===== src/rtl/types_pkg.sv =====
`default_nettype none
// ============================================================================
// Module      : types_pkg
// Description : Shared types and helpers for select_action_seq.
//               - opr_mode_t  : operation selector encodings
//               - seq_state_t : top-level sequencer states
//               - leading_ones_fn / count_ones_fn : bit counters that work
//                 for any word width up to MAX_W, given the live width.
// Revision    : 1.0 - initial registered/handshaked release
// ============================================================================
package types_pkg;

    // Widest word the counting helpers accept; callers zero-extend into it.
    localparam int MAX_W = 64;

    // Result width of the counting helpers (holds 0..MAX_W).
    typedef logic [6:0] cnt_t;

    typedef enum logic [2:0] {
        OP_RESET        = 3'd0,
        OP_ADD          = 3'd1,
        OP_SUB          = 3'd2,
        OP_MUL          = 3'd3,
        OP_LEADING_ONES = 3'd4,
        OP_COUNT_ONES   = 3'd5
    } opr_mode_t;

    typedef enum logic [1:0] {
        IDLE    = 2'd0,
        MUL_RUN = 2'd1,
        DONE_ST = 2'd2
    } seq_state_t;

    // Consecutive 1s starting at bit (w-1) and walking toward bit 0.
    function automatic cnt_t leading_ones_fn(input logic [MAX_W-1:0] v, input int w);
        cnt_t cnt;
        logic run;
        cnt = '0;
        run = 1'b1;
        for (int i = MAX_W - 1; i >= 0; i--) begin
            if (i < w) begin
                if (run && v[i]) begin
                    cnt = cnt + 7'd1;
                end else begin
                    run = 1'b0;
                end
            end
        end
        return cnt;
    endfunction

    // Population count of the low w bits.
    function automatic cnt_t count_ones_fn(input logic [MAX_W-1:0] v, input int w);
        cnt_t cnt;
        cnt = '0;
        for (int i = 0; i < MAX_W; i++) begin
            if (i < w) begin
                cnt = cnt + {6'd0, v[i]};
            end
        end
        return cnt;
    endfunction

endpackage : types_pkg
`default_nettype wire


===== src/rtl/select_action_seq_if.sv =====
`default_nettype none
// ============================================================================
// Module      : select_action_seq_if
// Description : Request/result bundle between the switch/button front end
//               and the select_action_seq sequencer.
//               master : drives START/SELECTOR/SW, observes results
//               slave  : the sequencer (consumes request, drives results)
//               Signals: START, SELECTOR, SW[WIDTH], BUSY, DONE, LED[WIDTH], FLAG
// Revision    : 1.0 - initial release
// ============================================================================
interface select_action_seq_if
    import types_pkg::*;
#(
    parameter int WIDTH = 16
) ();

    logic             START;
    opr_mode_t        SELECTOR;
    logic [WIDTH-1:0] SW;
    logic             BUSY;
    logic             DONE;
    logic [WIDTH-1:0] LED;
    logic             FLAG;

    modport master (
        output START, SELECTOR, SW,
        input  BUSY, DONE, LED, FLAG
    );

    modport slave (
        input  START, SELECTOR, SW,
        output BUSY, DONE, LED, FLAG
    );

endinterface : select_action_seq_if
`default_nettype wire


===== src/rtl/select_action_seq_multiplier.sv =====
`default_nettype none
// ============================================================================
// Module      : seq_multiplier
// Description : Iterative shift-add unsigned multiplier, one multiplier bit
//               per cycle (LSB first), HALF cycles per product.
//   clk_i     : clock
//   rst_ni    : asynchronous active-low reset
//   load_i    : capture a_i/b_i and start (ignored semantics left to caller)
//   a_i, b_i  : HALF-bit operands
//   busy_o    : iterations pending
//   done_o    : high during the final iteration cycle; product_o is final
//               and valid to sample on the closing edge of that cycle
//   product_o : 2*HALF-bit product (accumulator after the current step)
// Revision    : 1.0 - initial release
// ============================================================================
module seq_multiplier #(
    parameter int HALF = 8
) (
    input  wire logic              clk_i,
    input  wire logic              rst_ni,
    input  wire logic              load_i,
    input  wire logic [HALF-1:0]   a_i,
    input  wire logic [HALF-1:0]   b_i,
    output logic                   busy_o,
    output logic                   done_o,
    output logic [2*HALF-1:0]      product_o
);

    localparam int CW = $clog2(HALF + 1);

    logic [2*HALF-1:0] acc_q;
    logic [2*HALF-1:0] mcand_q;
    logic [HALF-1:0]   mplier_q;
    logic [CW-1:0]     cnt_q;
    logic              busy_q;

    logic [2*HALF-1:0] acc_d;

    // Accumulator value after the step in progress; on the last step this is
    // the finished product, which lets the caller latch it on the same edge.
    always_comb begin
        acc_d = acc_q;
        if (mplier_q[0]) begin
            acc_d = acc_q + mcand_q;
        end
    end

    always_ff @(posedge clk_i or negedge rst_ni) begin
        if (!rst_ni) begin
            acc_q    <= '0;
            mcand_q  <= '0;
            mplier_q <= '0;
            cnt_q    <= '0;
            busy_q   <= 1'b0;
        end else if (load_i) begin
            acc_q    <= '0;
            mcand_q  <= {{HALF{1'b0}}, a_i};
            mplier_q <= b_i;
            cnt_q    <= CW'(HALF);
            busy_q   <= 1'b1;
        end else if (busy_q) begin
            acc_q    <= acc_d;
            mcand_q  <= mcand_q << 1;
            mplier_q <= mplier_q >> 1;
            cnt_q    <= cnt_q - CW'(1);
            if (cnt_q == CW'(1)) begin
                busy_q <= 1'b0;
            end
        end
    end

    assign busy_o    = busy_q;
    assign done_o    = busy_q && (cnt_q == CW'(1));
    assign product_o = acc_d;

endmodule : seq_multiplier
`default_nettype wire


===== src/rtl/select_action_seq.sv =====
`default_nettype none
// ============================================================================
// Module      : select_action_seq
// Description : Registered, handshaked operation selector. Captures SW and
//               SELECTOR on START, produces a held LED result and FLAG,
//               pulses DONE for one cycle. MUL runs on seq_multiplier.
//   CLK100MHZ  : clock
//   CPU_RESETN : asynchronous active-low reset
//   bus        : slave side of select_action_seq_if
//                (START, SELECTOR, SW in; BUSY, DONE, LED, FLAG out)
// Revision    : 1.0 - initial release
// ============================================================================
module select_action_seq
    import types_pkg::*;
#(
    parameter int WIDTH = 16
) (
    input  wire logic           CLK100MHZ,
    input  wire logic           CPU_RESETN,
    select_action_seq_if.slave  bus
);

    localparam int HALF = WIDTH / 2;

    seq_state_t       state_q;
    logic [WIDTH-1:0] led_q;
    logic             flag_q;
    logic             busy_q;
    logic             done_q;

    logic [WIDTH-1:0] led_d;
    logic             flag_d;
    logic             accept;
    logic             mul_load;
    logic             mul_busy;
    logic             mul_done;
    logic [WIDTH-1:0] mul_product;

    logic [HALF-1:0]  op_a;
    logic [HALF-1:0]  op_b;
    logic [HALF:0]    add_sum;
    logic [WIDTH-1:0] sub_diff;
    cnt_t             lo_cnt;
    cnt_t             co_cnt;

    assign op_a = bus.SW[WIDTH-1:HALF];
    assign op_b = bus.SW[HALF-1:0];

    // DONE_ST accepts a new request exactly like IDLE (back-to-back).
    assign accept   = bus.START && (state_q != MUL_RUN);
    assign mul_load = accept && (bus.SELECTOR == OP_MUL);

    always_comb begin
        add_sum  = {1'b0, op_a} + {1'b0, op_b};
        sub_diff = {{HALF{1'b0}}, op_a} - {{HALF{1'b0}}, op_b};
        lo_cnt   = leading_ones_fn(MAX_W'(bus.SW), WIDTH);
        co_cnt   = count_ones_fn(MAX_W'(bus.SW), WIDTH);
        led_d    = '0;
        flag_d   = 1'b0;
        case (bus.SELECTOR)
            OP_ADD: begin
                led_d  = WIDTH'(add_sum);
                flag_d = add_sum[HALF];
            end
            OP_SUB: begin
                led_d  = sub_diff;
                flag_d = (op_a < op_b);
            end
            OP_LEADING_ONES: led_d = WIDTH'(lo_cnt);
            OP_COUNT_ONES:   led_d = WIDTH'(co_cnt);
            default: begin
                led_d  = '0;
                flag_d = 1'b0;
            end
        endcase
    end

    seq_multiplier #(
        .HALF (HALF)
    ) u_mul (
        .clk_i     (CLK100MHZ),
        .rst_ni    (CPU_RESETN),
        .load_i    (mul_load),
        .a_i       (op_a),
        .b_i       (op_b),
        .busy_o    (mul_busy),
        .done_o    (mul_done),
        .product_o (mul_product)
    );

    always_ff @(posedge CLK100MHZ or negedge CPU_RESETN) begin
        if (!CPU_RESETN) begin
            state_q <= IDLE;
            led_q   <= '0;
            flag_q  <= 1'b0;
            busy_q  <= 1'b0;
            done_q  <= 1'b0;
        end else begin
            case (state_q)
                IDLE, DONE_ST: begin
                    if (accept) begin
                        if (bus.SELECTOR == OP_MUL) begin
                            state_q <= MUL_RUN;
                            busy_q  <= 1'b1;
                            done_q  <= 1'b0;
                        end else begin
                            // Single-cycle ops commit on the capture edge.
                            state_q <= DONE_ST;
                            led_q   <= led_d;
                            flag_q  <= flag_d;
                            busy_q  <= 1'b0;
                            done_q  <= 1'b1;
                        end
                    end else begin
                        state_q <= IDLE;
                        busy_q  <= 1'b0;
                        done_q  <= 1'b0;
                    end
                end
                MUL_RUN: begin
                    if (mul_busy && mul_done) begin
                        state_q <= DONE_ST;
                        led_q   <= mul_product;
                        flag_q  <= 1'b0;
                        busy_q  <= 1'b0;
                        done_q  <= 1'b1;
                    end
                end
                default: begin
                    state_q <= IDLE;
                    busy_q  <= 1'b0;
                    done_q  <= 1'b0;
                end
            endcase
        end
    end

    assign bus.BUSY = busy_q;
    assign bus.DONE = done_q;
    assign bus.LED  = led_q;
    assign bus.FLAG = flag_q;

endmodule : select_action_seq
`default_nettype wire


===== src/flat_wrapper.sv =====
// flat-port wrapper written by rule: the top's interface ports become plain ports
module select_action_seq_flat import types_pkg::*;
#(
    parameter int WIDTH = 16
)
  (CLK100MHZ, CPU_RESETN, bus_START, bus_SELECTOR, bus_SW, bus_BUSY, bus_DONE, bus_LED, bus_FLAG);
  select_action_seq_if #(.WIDTH(WIDTH)) bus_i ();
  input  wire logic CLK100MHZ;
  input  wire logic CPU_RESETN;
  input wire logic [$bits(bus_i.START)-1:0] bus_START;
  input wire logic [$bits(bus_i.SELECTOR)-1:0] bus_SELECTOR;
  input wire logic [$bits(bus_i.SW)-1:0] bus_SW;
  output wire logic [$bits(bus_i.BUSY)-1:0] bus_BUSY;
  output wire logic [$bits(bus_i.DONE)-1:0] bus_DONE;
  output wire logic [$bits(bus_i.LED)-1:0] bus_LED;
  output wire logic [$bits(bus_i.FLAG)-1:0] bus_FLAG;
  assign bus_i.START = bus_START;
  assign bus_i.SELECTOR = bus_SELECTOR;
  assign bus_i.SW = bus_SW;
  assign bus_BUSY = bus_i.BUSY;
  assign bus_DONE = bus_i.DONE;
  assign bus_LED = bus_i.LED;
  assign bus_FLAG = bus_i.FLAG;
  select_action_seq #(.WIDTH(WIDTH)) u_core (.CLK100MHZ(CLK100MHZ), .CPU_RESETN(CPU_RESETN), .bus(bus_i));
endmodule

===== config.mk =====
export PLATFORM = asap7
export DESIGN_NAME = select_action_seq_flat
export DESIGN_NICKNAME = d
export VERILOG_FILES = /design/src/rtl/types_pkg.sv /design/src/rtl/select_action_seq_if.sv /design/src/rtl/select_action_seq_multiplier.sv /design/src/rtl/select_action_seq.sv /design/src/flat_wrapper.sv
export SDC_FILE = /design/constraint.sdc
export NUM_CORES = 1
export LEC_CHECK = 0
export BUFFER_PORTS_ARGS = -buffer_cell BUFx3_ASAP7_75t_R
export CAP_MARGIN = 10
export CELL_PAD_IN_SITES_DETAIL_PLACEMENT = 1
export CELL_PAD_IN_SITES_GLOBAL_PLACEMENT = 1
export CORE_MARGIN = 1.5
export CORE_UTILIZATION = 53
export CORNER = BC
export CTS_CLUSTER_SIZE = 30
export DETAILED_ROUTE_END_ITERATION = 10
export GPL_TIMING_DRIVEN = 0
export PLACE_DENSITY = 0.85
export SKIP_CTS_REPAIR_TIMING = 1
export SLEW_MARGIN = 20
export SYNTH_ARGS = -nofsm -noshare
export SYNTH_HDL_FRONTEND = slang
export SYNTH_SLANG_ARGS = --single-unit

===== constraint.sdc =====
# times in ps, capacitances in fF
create_clock -name CLK100MHZ -period 1120 [get_ports CLK100MHZ]
set_clock_uncertainty 20 [all_clocks]
set_input_delay 56 -clock CLK100MHZ [delete_from_list [all_inputs] [get_ports CLK100MHZ]]
set_output_delay 56 -clock CLK100MHZ [all_outputs]
set_load 3 [all_outputs]

==> summary.md, run 1 <==
| Metric | Value |
|---|---|
| Post-synth top cells | INVx1 (87), DFFASRHQNx1 (64), NAND2x1 (53) |
| Core Box Area | approximately 140 µm² |
| Die ar. | 224 µm² |
| Endpoints failing setup | 0 |
| FILL cells | 1062 |
| Area contributors post-synth | DFFASRHQNx1 (32%), NAND2x1 (6.1%), XNOR2x2 (5.9%), FAx1 (5.6%), OA211x2 (5.4%) |
| Fmax | roughly 2100 MHz |
| Clock Tree Root | BUFx4 |
| RePlAce Congestion | about 0.57 |
| VDD IR max | roughly 3500 µV |
| Synth-to-layout area growth | 13.7% |
| HPWL Detailed | around 1400 µm |
| Synth warnings | 1 |
| Vias per cell | approximately 7.3 |
| CTS tree | done |
| Largest net degree at the start of global routing | 65 |
| Nets | about 730 |
| Post-Syn Area | 76.1 µm² |
| First-pass DRT Iterations | 4 |
| Routed WL | approximately 1800 µm |
| Final Util | between 60% and 70% |
| Crit start category | input port |
| Top-count cell post-synth | INVx1 |
| Cell breakdown of the critical path | BUFx3, BUFx2, INVx1, FAx1, INVx1, FAx1, INVx1, FAx1, INVx1, FAx1, FAx1, INVx1, FAx1, XNOR2x2, XNOR2x2, AO221x1, OA211x2, AO21x2 |
| Post-route minimum period | 485 ps |
| HP Class | in2reg |
| Sequential Area | about 24 µm² |
| Static leakage | roughly 48 nW |
| Starting Density | 54.9% |
| CTS sink cnt | 64 |
| Top cell by count, worst path | FAx1 |
| Crit path max fanout | 10 |
| First-pass GRT wire length | approximately 2800 µm |
| Crit path kind | in2reg |
| Tot GR Track Use | under 10% |
| Final Max Tran Viols | 0 |
| Yosys top cell area share | a little under a third |
| Worst skew pair latency | 49 ps |
| Io pins | roughly 40 |
| Worst Tran Pin Value | between 150 and 200 ps |
| Final Power | roughly 0.73 mW |
| Cells after synthesis | 575 |
| Die width | between 10 and 15 µm |
| Slew Limit Headroom | 46.7% |
| Share of layout cells above drive strength 1 | a little over a third |
| DRT iter0 DRCs | 120 |
| Final Non-Filler Cells | 779 |
| RSZ-0062 raised after global routing | no |
| Syn Area/Cell | 0.132 µm² |
| Clock tree buffer depth | 2 |
| Critical Path End Type | flip-flop |
| Dpl cell area | 84.7 µm² |
| IO buf count | 38 |
| Register area share after synthesis | between 30% and 40% |
| Critical Path Slowest Stage Cell | FAx1 |
| Placed cell count | 762 |
| CP delay by family, top | adder cells |
| Design area | approximately 86 µm² |
| Multi-input gate area | roughly 45 µm² |
| Ys async rst share | 100% |
| Post-DRT Antenna Nets | 0 |
| Critical Path RT | between 1000 and 1500 ps |
| Max Cap Viol | 0 |
| CP bufs+invs | 7 |
| Total gr overflow | 0 |
| Setup TNS | 0 ps |
| Num rows | between 40 and 50 |
| Antenna Cells | 0 |
| Vias in the first global route | 5373 |
| Leading area contributor after synthesis | DFFASRHQNx1 |
| H-tree lvl count | 3 |
| Final Hold Vio Count | 0 |
| Residual DRC | 0 |
| Slowest stage delay, CP | approximately 49 ps |
| CP Data Arrival Time | between 500 and 600 ps |
| Wire per inst | between 2 and 2.5 µm |
| Period utilization | between 40% and 50% |
| Via count | 5720 |
| Primary FF master, synth | DFFASRHQNx1 |
| Post-route setup slack | about 640 ps |
| Library cells used by synthesis | 43 |
| Status | completed |
| TritonCTS Buffers | 9 |
| Die H | ~15 µm |
| Seq cells post-synth | 64 |
| Pre-CTS setup slack | 587 ps |
| Hold WS | between 3 and 4 ps |
| Power Dens Cells | ~8500 nW/µm² |
| Clock slew at reported path FFs | roughly 19 ps |
routing by layer:
layer  track usage (%)  wire length, µm  vias to the layer above
M1                   -                -                     2050
M2                21.2              648                     3314
M3                21.1              944                      322
M4                2.18              156                       34
M5                1.68               22                        0
M6                   0                0                        0
M7                   0                0                        -
path summary, 6_finish.rpt:
kind | start | end | slack (ps) | depth (start not counted)
worst max-delay path | bus_SW[4] | u_core.bus.LED[2] | 635 | 18
worst min-delay path | bus_START | u_core.bus.BUSY | 3 | 2
worst max register to register | u_core.u_mul.mcand_q[0] | u_core.bus.LED[15] | 730 | 14
worst min register to register | u_core.bus.LED[8] | u_core.bus.LED[8] | 19 | 1
max in group asynchronous | CPU_RESETN | u_core.u_mul.cnt_q[0] | 1030 | 1
min in group asynchronous | CPU_RESETN | u_core.bus.FLAG | 4 | 1
placed cells by master, fill, tap and decap left out, drive strengths merged, types with 9 or more instances in the layout:
cell type and instances:
BUF 87, TIEHI 64, AND2 28, OR2 9
FA 21, XOR2 14, XNOR2 32, OA21 20
AO221 15, AO21 46, OR3 19, MAJ 14
OA211 35, AND3 19, INV 92, DFFASRHQN 64
NAND2 53
worst register-to-register path, delay by kind of cell, from the launching register on:
family | cells | stage delay, ps
adder cells (fa/ha/maj) | 4 | 85
buffers and inverters | 2 | 25
AO/OA/AOI/OAI | 4 | 87
XOR/XNOR | 1 | 27
AND/OR/NAND/NOR | 3 | 75
flip-flops | 1 | 57
registers in the layout, summed over array words and instances, names as in the netlist:
name,cells
u_core.bus.BUSY,1
u_core.bus.DONE,1
u_core.bus.FLAG,1
u_core.bus.LED,16
u_core.u_mul.acc_q,16
u_core.u_mul.busy_o,1
u_core.u_mul.cnt_q,4
u_core.u_mul.mcand_q,16
u_core.u_mul.mplier_q,8
logic make-up (layout without fill, tap and decap cells):
| kind of cell | after synthesis | in the layout | synth area share, % |
|---|---|---|---|
| other | 1 | 64 | 0.0575 |
| adder cells (fa/ha/maj) | 35 | 35 | 8.05 |
| flip-flops | 64 | 64 | 31.9 |
| AO/OA/AOI/OAI | 150 | 150 | 22.5 |
| XOR/XNOR | 46 | 46 | 9.78 |
| AND/OR/NAND/NOR | 155 | 155 | 19.0 |
| buffers and inverters | 124 | 179 | 8.76 |
where the power goes:
group / switching, mW / internal (mW) / total (mW)
combinational: 0.238 / 0.261 / 0.499
sequential: 0.0330 / 0.135 / 0.168
clock: 0.0365 / 0.0302 / 0.0667
cell type report:
type,count,area share [%]
multi-input cells,386,52.2
flip-flops and latches,64,28.1
clock buffers,11,1.47
clock inverters,5,0.540
well taps,86,2.90
repair buffers,39,3.93
tie cells,64,3.24
plain buffers,37,3.31
inverters,87,4.40
Note: power is estimated with default switching activity, not from simulation.
==> run 2: changes to the inputs <==
--- a/config.mk
+++ b/config.mk
@@ -5,17 +5,18 @@
 export SDC_FILE = /design/constraint.sdc
 export NUM_CORES = 1
 export LEC_CHECK = 0
+export ABC_AREA = 1
 export BUFFER_PORTS_ARGS = -buffer_cell BUFx3_ASAP7_75t_R
 export CAP_MARGIN = 10
 export CELL_PAD_IN_SITES_DETAIL_PLACEMENT = 1
 export CELL_PAD_IN_SITES_GLOBAL_PLACEMENT = 1
 export CORE_MARGIN = 1.5
-export CORE_UTILIZATION = 53
+export CORE_UTILIZATION = 44
 export CORNER = BC
 export CTS_CLUSTER_SIZE = 30
 export DETAILED_ROUTE_END_ITERATION = 10
 export GPL_TIMING_DRIVEN = 0
-export PLACE_DENSITY = 0.85
+export PLACE_DENSITY = 0.75
 export SKIP_CTS_REPAIR_TIMING = 1
 export SLEW_MARGIN = 20
 export SYNTH_ARGS = -nofsm -noshare
==> constraint.sdc (replaced) <==
# times in ps, capacitances in fF
create_clock -name CLK100MHZ -period 405 [get_ports CLK100MHZ]
set_clock_uncertainty 20 [all_clocks]
set_input_delay 20.25 -clock CLK100MHZ [delete_from_list [all_inputs] [get_ports CLK100MHZ]]
set_output_delay 20.25 -clock CLK100MHZ [all_outputs]
set_load 3 [all_outputs]
==> run 2 against run 1 <==
- register-to-register slack worse by 670 ps
- sequential share of layout area down 0.23 points
- non-clock buffer count up 23
- utilization down 8.9 points
- design area up 0.84%
- die area up 13%
- largest cell class unchanged
- area after synthesis down 3.7%
- critical endpoint is now u_core.bus.LED[4]
- total power up 95%
- count of clock-buffer cells in the layout up 2
- setup slack worse by 620 ps
- final cell count up 3.5%
- global-route usage down 1.3 points
==> summary.md, run 2 <==
| Metric | Value |
|---|---|
| Syn Area/Cell | 0.132 µm² (about the same) |
| Vias per cell | 6.63 (-9.8%) |
| Commonest non-fill, non-tap cell in the layout | INVx1 |
| Die ar. | 253 µm² (+13%) |
| Power Dens Cells | 16400 nW/µm² (+94%) |
| IO buf count | 38 (unchanged) |
| M4 wire len | 99 µm (-37%) |
| Register area share after synthesis | 33.1% (+1.2 points) |
| TritonCTS Buffers | 9 (unchanged) |
| Clock share of power | 14.3% (+5.2 points) |
| Wire per inst | 2.10 µm (-7.8%) |
| Reg2reg end | u_core.bus.LED[13] |
| Largest net degree at the start of global routing | 65 (unchanged) |
| Leading area contributor after synthesis | DFFASRHQNx1 |
| Num rows | 47 (+9.3%) |
| Final Power | 1.43 mW (+95%) |
| Library cells used by synthesis | 41 (-4.7%) |
| Area contributors post-synth | DFFASRHQNx1 (33%), INVx1 (6.3%), FAx1 (5.8%), AO21x1 (5.3%), AOI21x1 (5.1%) |
| Hold WS | 0.0116 ps (-3.22 ps) |
| Simple-Gate Fraction of Synth Area | 18.7% (-0.29 points) |
| Residual DRC | 0 (unchanged) |
| Pre-CTS setup slack | -36.4 ps (-623 ps) |
| Clock tree buffer depth | 2 (unchanged) |
| Final Max Tran Viols | 0 (unchanged) |
| DRT iter0 DRCs | 115 (-4.2%) |
| Seq cells post-synth | 64 (unchanged) |
| Antenna Cells | 0 (unchanged) |
| Post-route setup slack | 12.8 ps (-622 ps) |
| Nets | 752 (+2.9%) |
| Clock slew at reported path FFs | 16 ps (-3 ps) |
| First-pass GRT wire length | 2610 µm (-6.2%) |
| Critical Path End Type | flip-flop |
| Fraction of synthesized cell area in xor and xnor cells | 5.05% (-4.7 points) |
| Worst r2r path cells | 17 (+3) |
| Post-DRT Antenna Nets | 0 (unchanged) |
| Io pins | 41 (unchanged) |
| Commonest non-fill, non-tap cells in the layout | INVx1 (104), DFFASRHQNx1 (64), TIEHIx1 (64), BUFx2 (58), AO21x1 (44) |
| FF-to-FF Start | u_core.u_mul.acc_q[0] |
| Slew Limit Headroom | 58.8% (+12 points) |
| Post-Syn Area | 73.3 µm² (-3.7%) |
| Fmax | approximately 2500 MHz |
| Post-synthesis compound-gate area fraction | 27.2% (+4.7 points) |
| Crit start category | input port |
| Crit path max fanout | 5 (-5) |
| Ys async rst share | 100% (unchanged) |
| Max Cap Viol | 0 (unchanged) |
| Dpl cell area | 82.1 µm² (-3.0%) |
| Tot GR Track Use | 8.26% (-1.3 points) |
| CP Data Arrival Time | 404 ps (-104 ps) |
| Synth-to-layout area growth | 19.0% |
| Primary FF master, synth | DFFASRHQNx1 |
| Period utilization | a little over nine tenths |
| Routed WL | 1690 µm (-4.6%) |
| Die H | 15.9 µm (+6.2%) |
| Worst skew pair latency | 47 ps (-2 ps) |
| WL M2 | 627 µm (-3.2%) |
| Synth warnings | 1 (unchanged) |
| H-tree lvl count | 3 (unchanged) |
| Largest family of logic cells by synthesized area | compound AO/OA/AOI/OAI gates |
| Comb pwr share | 56.4% (-12 points) |
| DR WL M3 | 920 µm (-2.5%) |
| Crit path kind | in2reg |
| Clock Tree Root | BUFx4 |
| Psw | 0.628 mW (+100%) |
| Design area | 87.2 µm² (+0.84%) |
| First-pass DRT Iterations | 4 (unchanged) |
| Final Hold Vio Count | 0 (unchanged) |
| RSZ-0062 raised after global routing | no |
| Yosys top cell area share | 33.1% (+1.2 points) |
| Endpoints failing setup | 0 (unchanged) |
| Die width | 15.9 µm (+6.2%) |
| Top-count cell post-synth | INVx1 |
| Sequential power share | 29.3% (+6.4 points) |
| RePlAce Congestion | 0.529 (-8.0%) |
| FILL cells | 1170 (+10%) |
| Total gr overflow | 0 (unchanged) |
| Static leakage | 45.2 nW (-5.4%) |
| Starting Density | 44.9% (-10 points) |
| Via count | 5341 (-6.6%) |
| Core Box Area | 163 µm² (+18%) |
| HP Class | in2async |
| R2r setup slk | 57 ps (-674 ps) |
| Status | completed |
| Share of layout cells above drive strength 1 | 29.5% (-6.7 points) |
| Pint | 0.805 mW (+89%) |
| Cells after synthesis | 554 (-3.7%) |
| Critical Path RT | 417 ps (-726 ps) |
| Vias in the first global route | 5078 (-5.5%) |
| VDD IR max | 3240 µV (-6.5%) |
| Post-route minimum period | roughly 390 ps |
| Post-synth top cells | INVx1 (106), DFFASRHQNx1 (64), AO21x1 (44) |
| CTS tree | done |
| Adder-cell share of the synthesized area | 6.74% (-1.3 points) |
| Worst Tran Pin Value | 132 ps (-39.0 ps) |
| Sw Ratio | 43.8% (+1.9 points) |
| HPWL Detailed | 1290 µm (-5.8%) |
| CTS sink cnt | 64 (unchanged) |
## run 2: changes by cell type in the layout (fill, tap and decap cells not counted), sizes merged, moves of 22 or more
cell	change
AOI21	+27
BUF	+25
INV	+23
NAND2	-22
NOR2	+35
OA211	-34
XNOR2	-25
## run 2: stage by stage
| step | utilization [%] | setup TNS [ps] | cells |
|---|---|---|---|
| 5_1_grt | 53.5 | 0 | 806 |
| 6_report | 53.5 | 0 | 806 |
| 4_1_cts | 51.5 | 0 | 763 |
| 3_3_place_gp | 50.3 | -104 | 749 |
| 3_5_place_dp | 50.3 | -130 | 749 |
| 2_1_floorplan | - | -2.85 | 617 |
## run 2: logic make-up (layout without fill, tap and decap cells)
group                      count (synthesis)  count (layout)
AOI/OAI and AO/OA                        172             172
and+or+nand+nor                          136             136
buffers and inverters                    132             227
DFF                                       64              64
adders and majority gates                 26              26
xor gates and xnor gates                  23              23
other                                      1              64
## run 2: how the worst max path moves through the flow
stage	startpoint	endpoint	cells after the start
detailed placement	bus_SW[4]	u_core.bus.LED[2]	17
CTS	bus_SW[4]	u_core.bus.LED[2]	17
floorplan	bus_SW[0]	u_core.bus.LED[2]	17
global placement	bus_SW[4]	u_core.bus.LED[2]	17
finish	bus_SW[1]	u_core.bus.LED[4]	16
global route	bus_SW[1]	u_core.bus.LED[2]	17
## run 2: routing by layer
metal  share of wire [%]  GRT usage, %  vias up
M7                     0             0        -
M6                     0             0        0
M5                   2.6          2.52        0
M4                   5.9          1.47       33
M3                    54          18.4      219
M2                    37          17.4     3080
M1                     -             -     2009
## run 2: power by group through the flow
stage	Combinational (mW)	Clock (mW)	Sequential [mW]
after floorplan	0.664	0	0.416
after global placement	0.782	0	0.425
after detailed placement	0.792	0	0.427
after CTS	0.794	0.206	0.422
after global routing	0.847	0.213	0.426
final	0.808	0.204	0.421
## run 2: critical path, cell delays in order
cell	delay, ps
BUFx4f	13
XNOR2x2	29
FAx1	32
INVx1	14
FAx1	35
INVx1	13
FAx1	42
INVx1	14
FAx1	50
FAx1	18
INVx1	18
FAx1	25
OR5x1	38
AND3x1	16
OA21x2	14
OAI21x1	9
## run 2: layout make-up
cell class                 instances  area (µm²)  share of cell area, %
sequential                        64        24.3                   27.8
inverter                         114        5.25                   6.02
clock buffer                      13        1.79                   2.06
multi-input combinational        357        42.2                   48.4
clock inverter                     1      0.0875                  0.100
buffer                            18        1.53                   1.76
tie                               64        2.80                   3.21
timing repair buffer              81        6.49                   7.44
tap                               94        2.74                   3.14
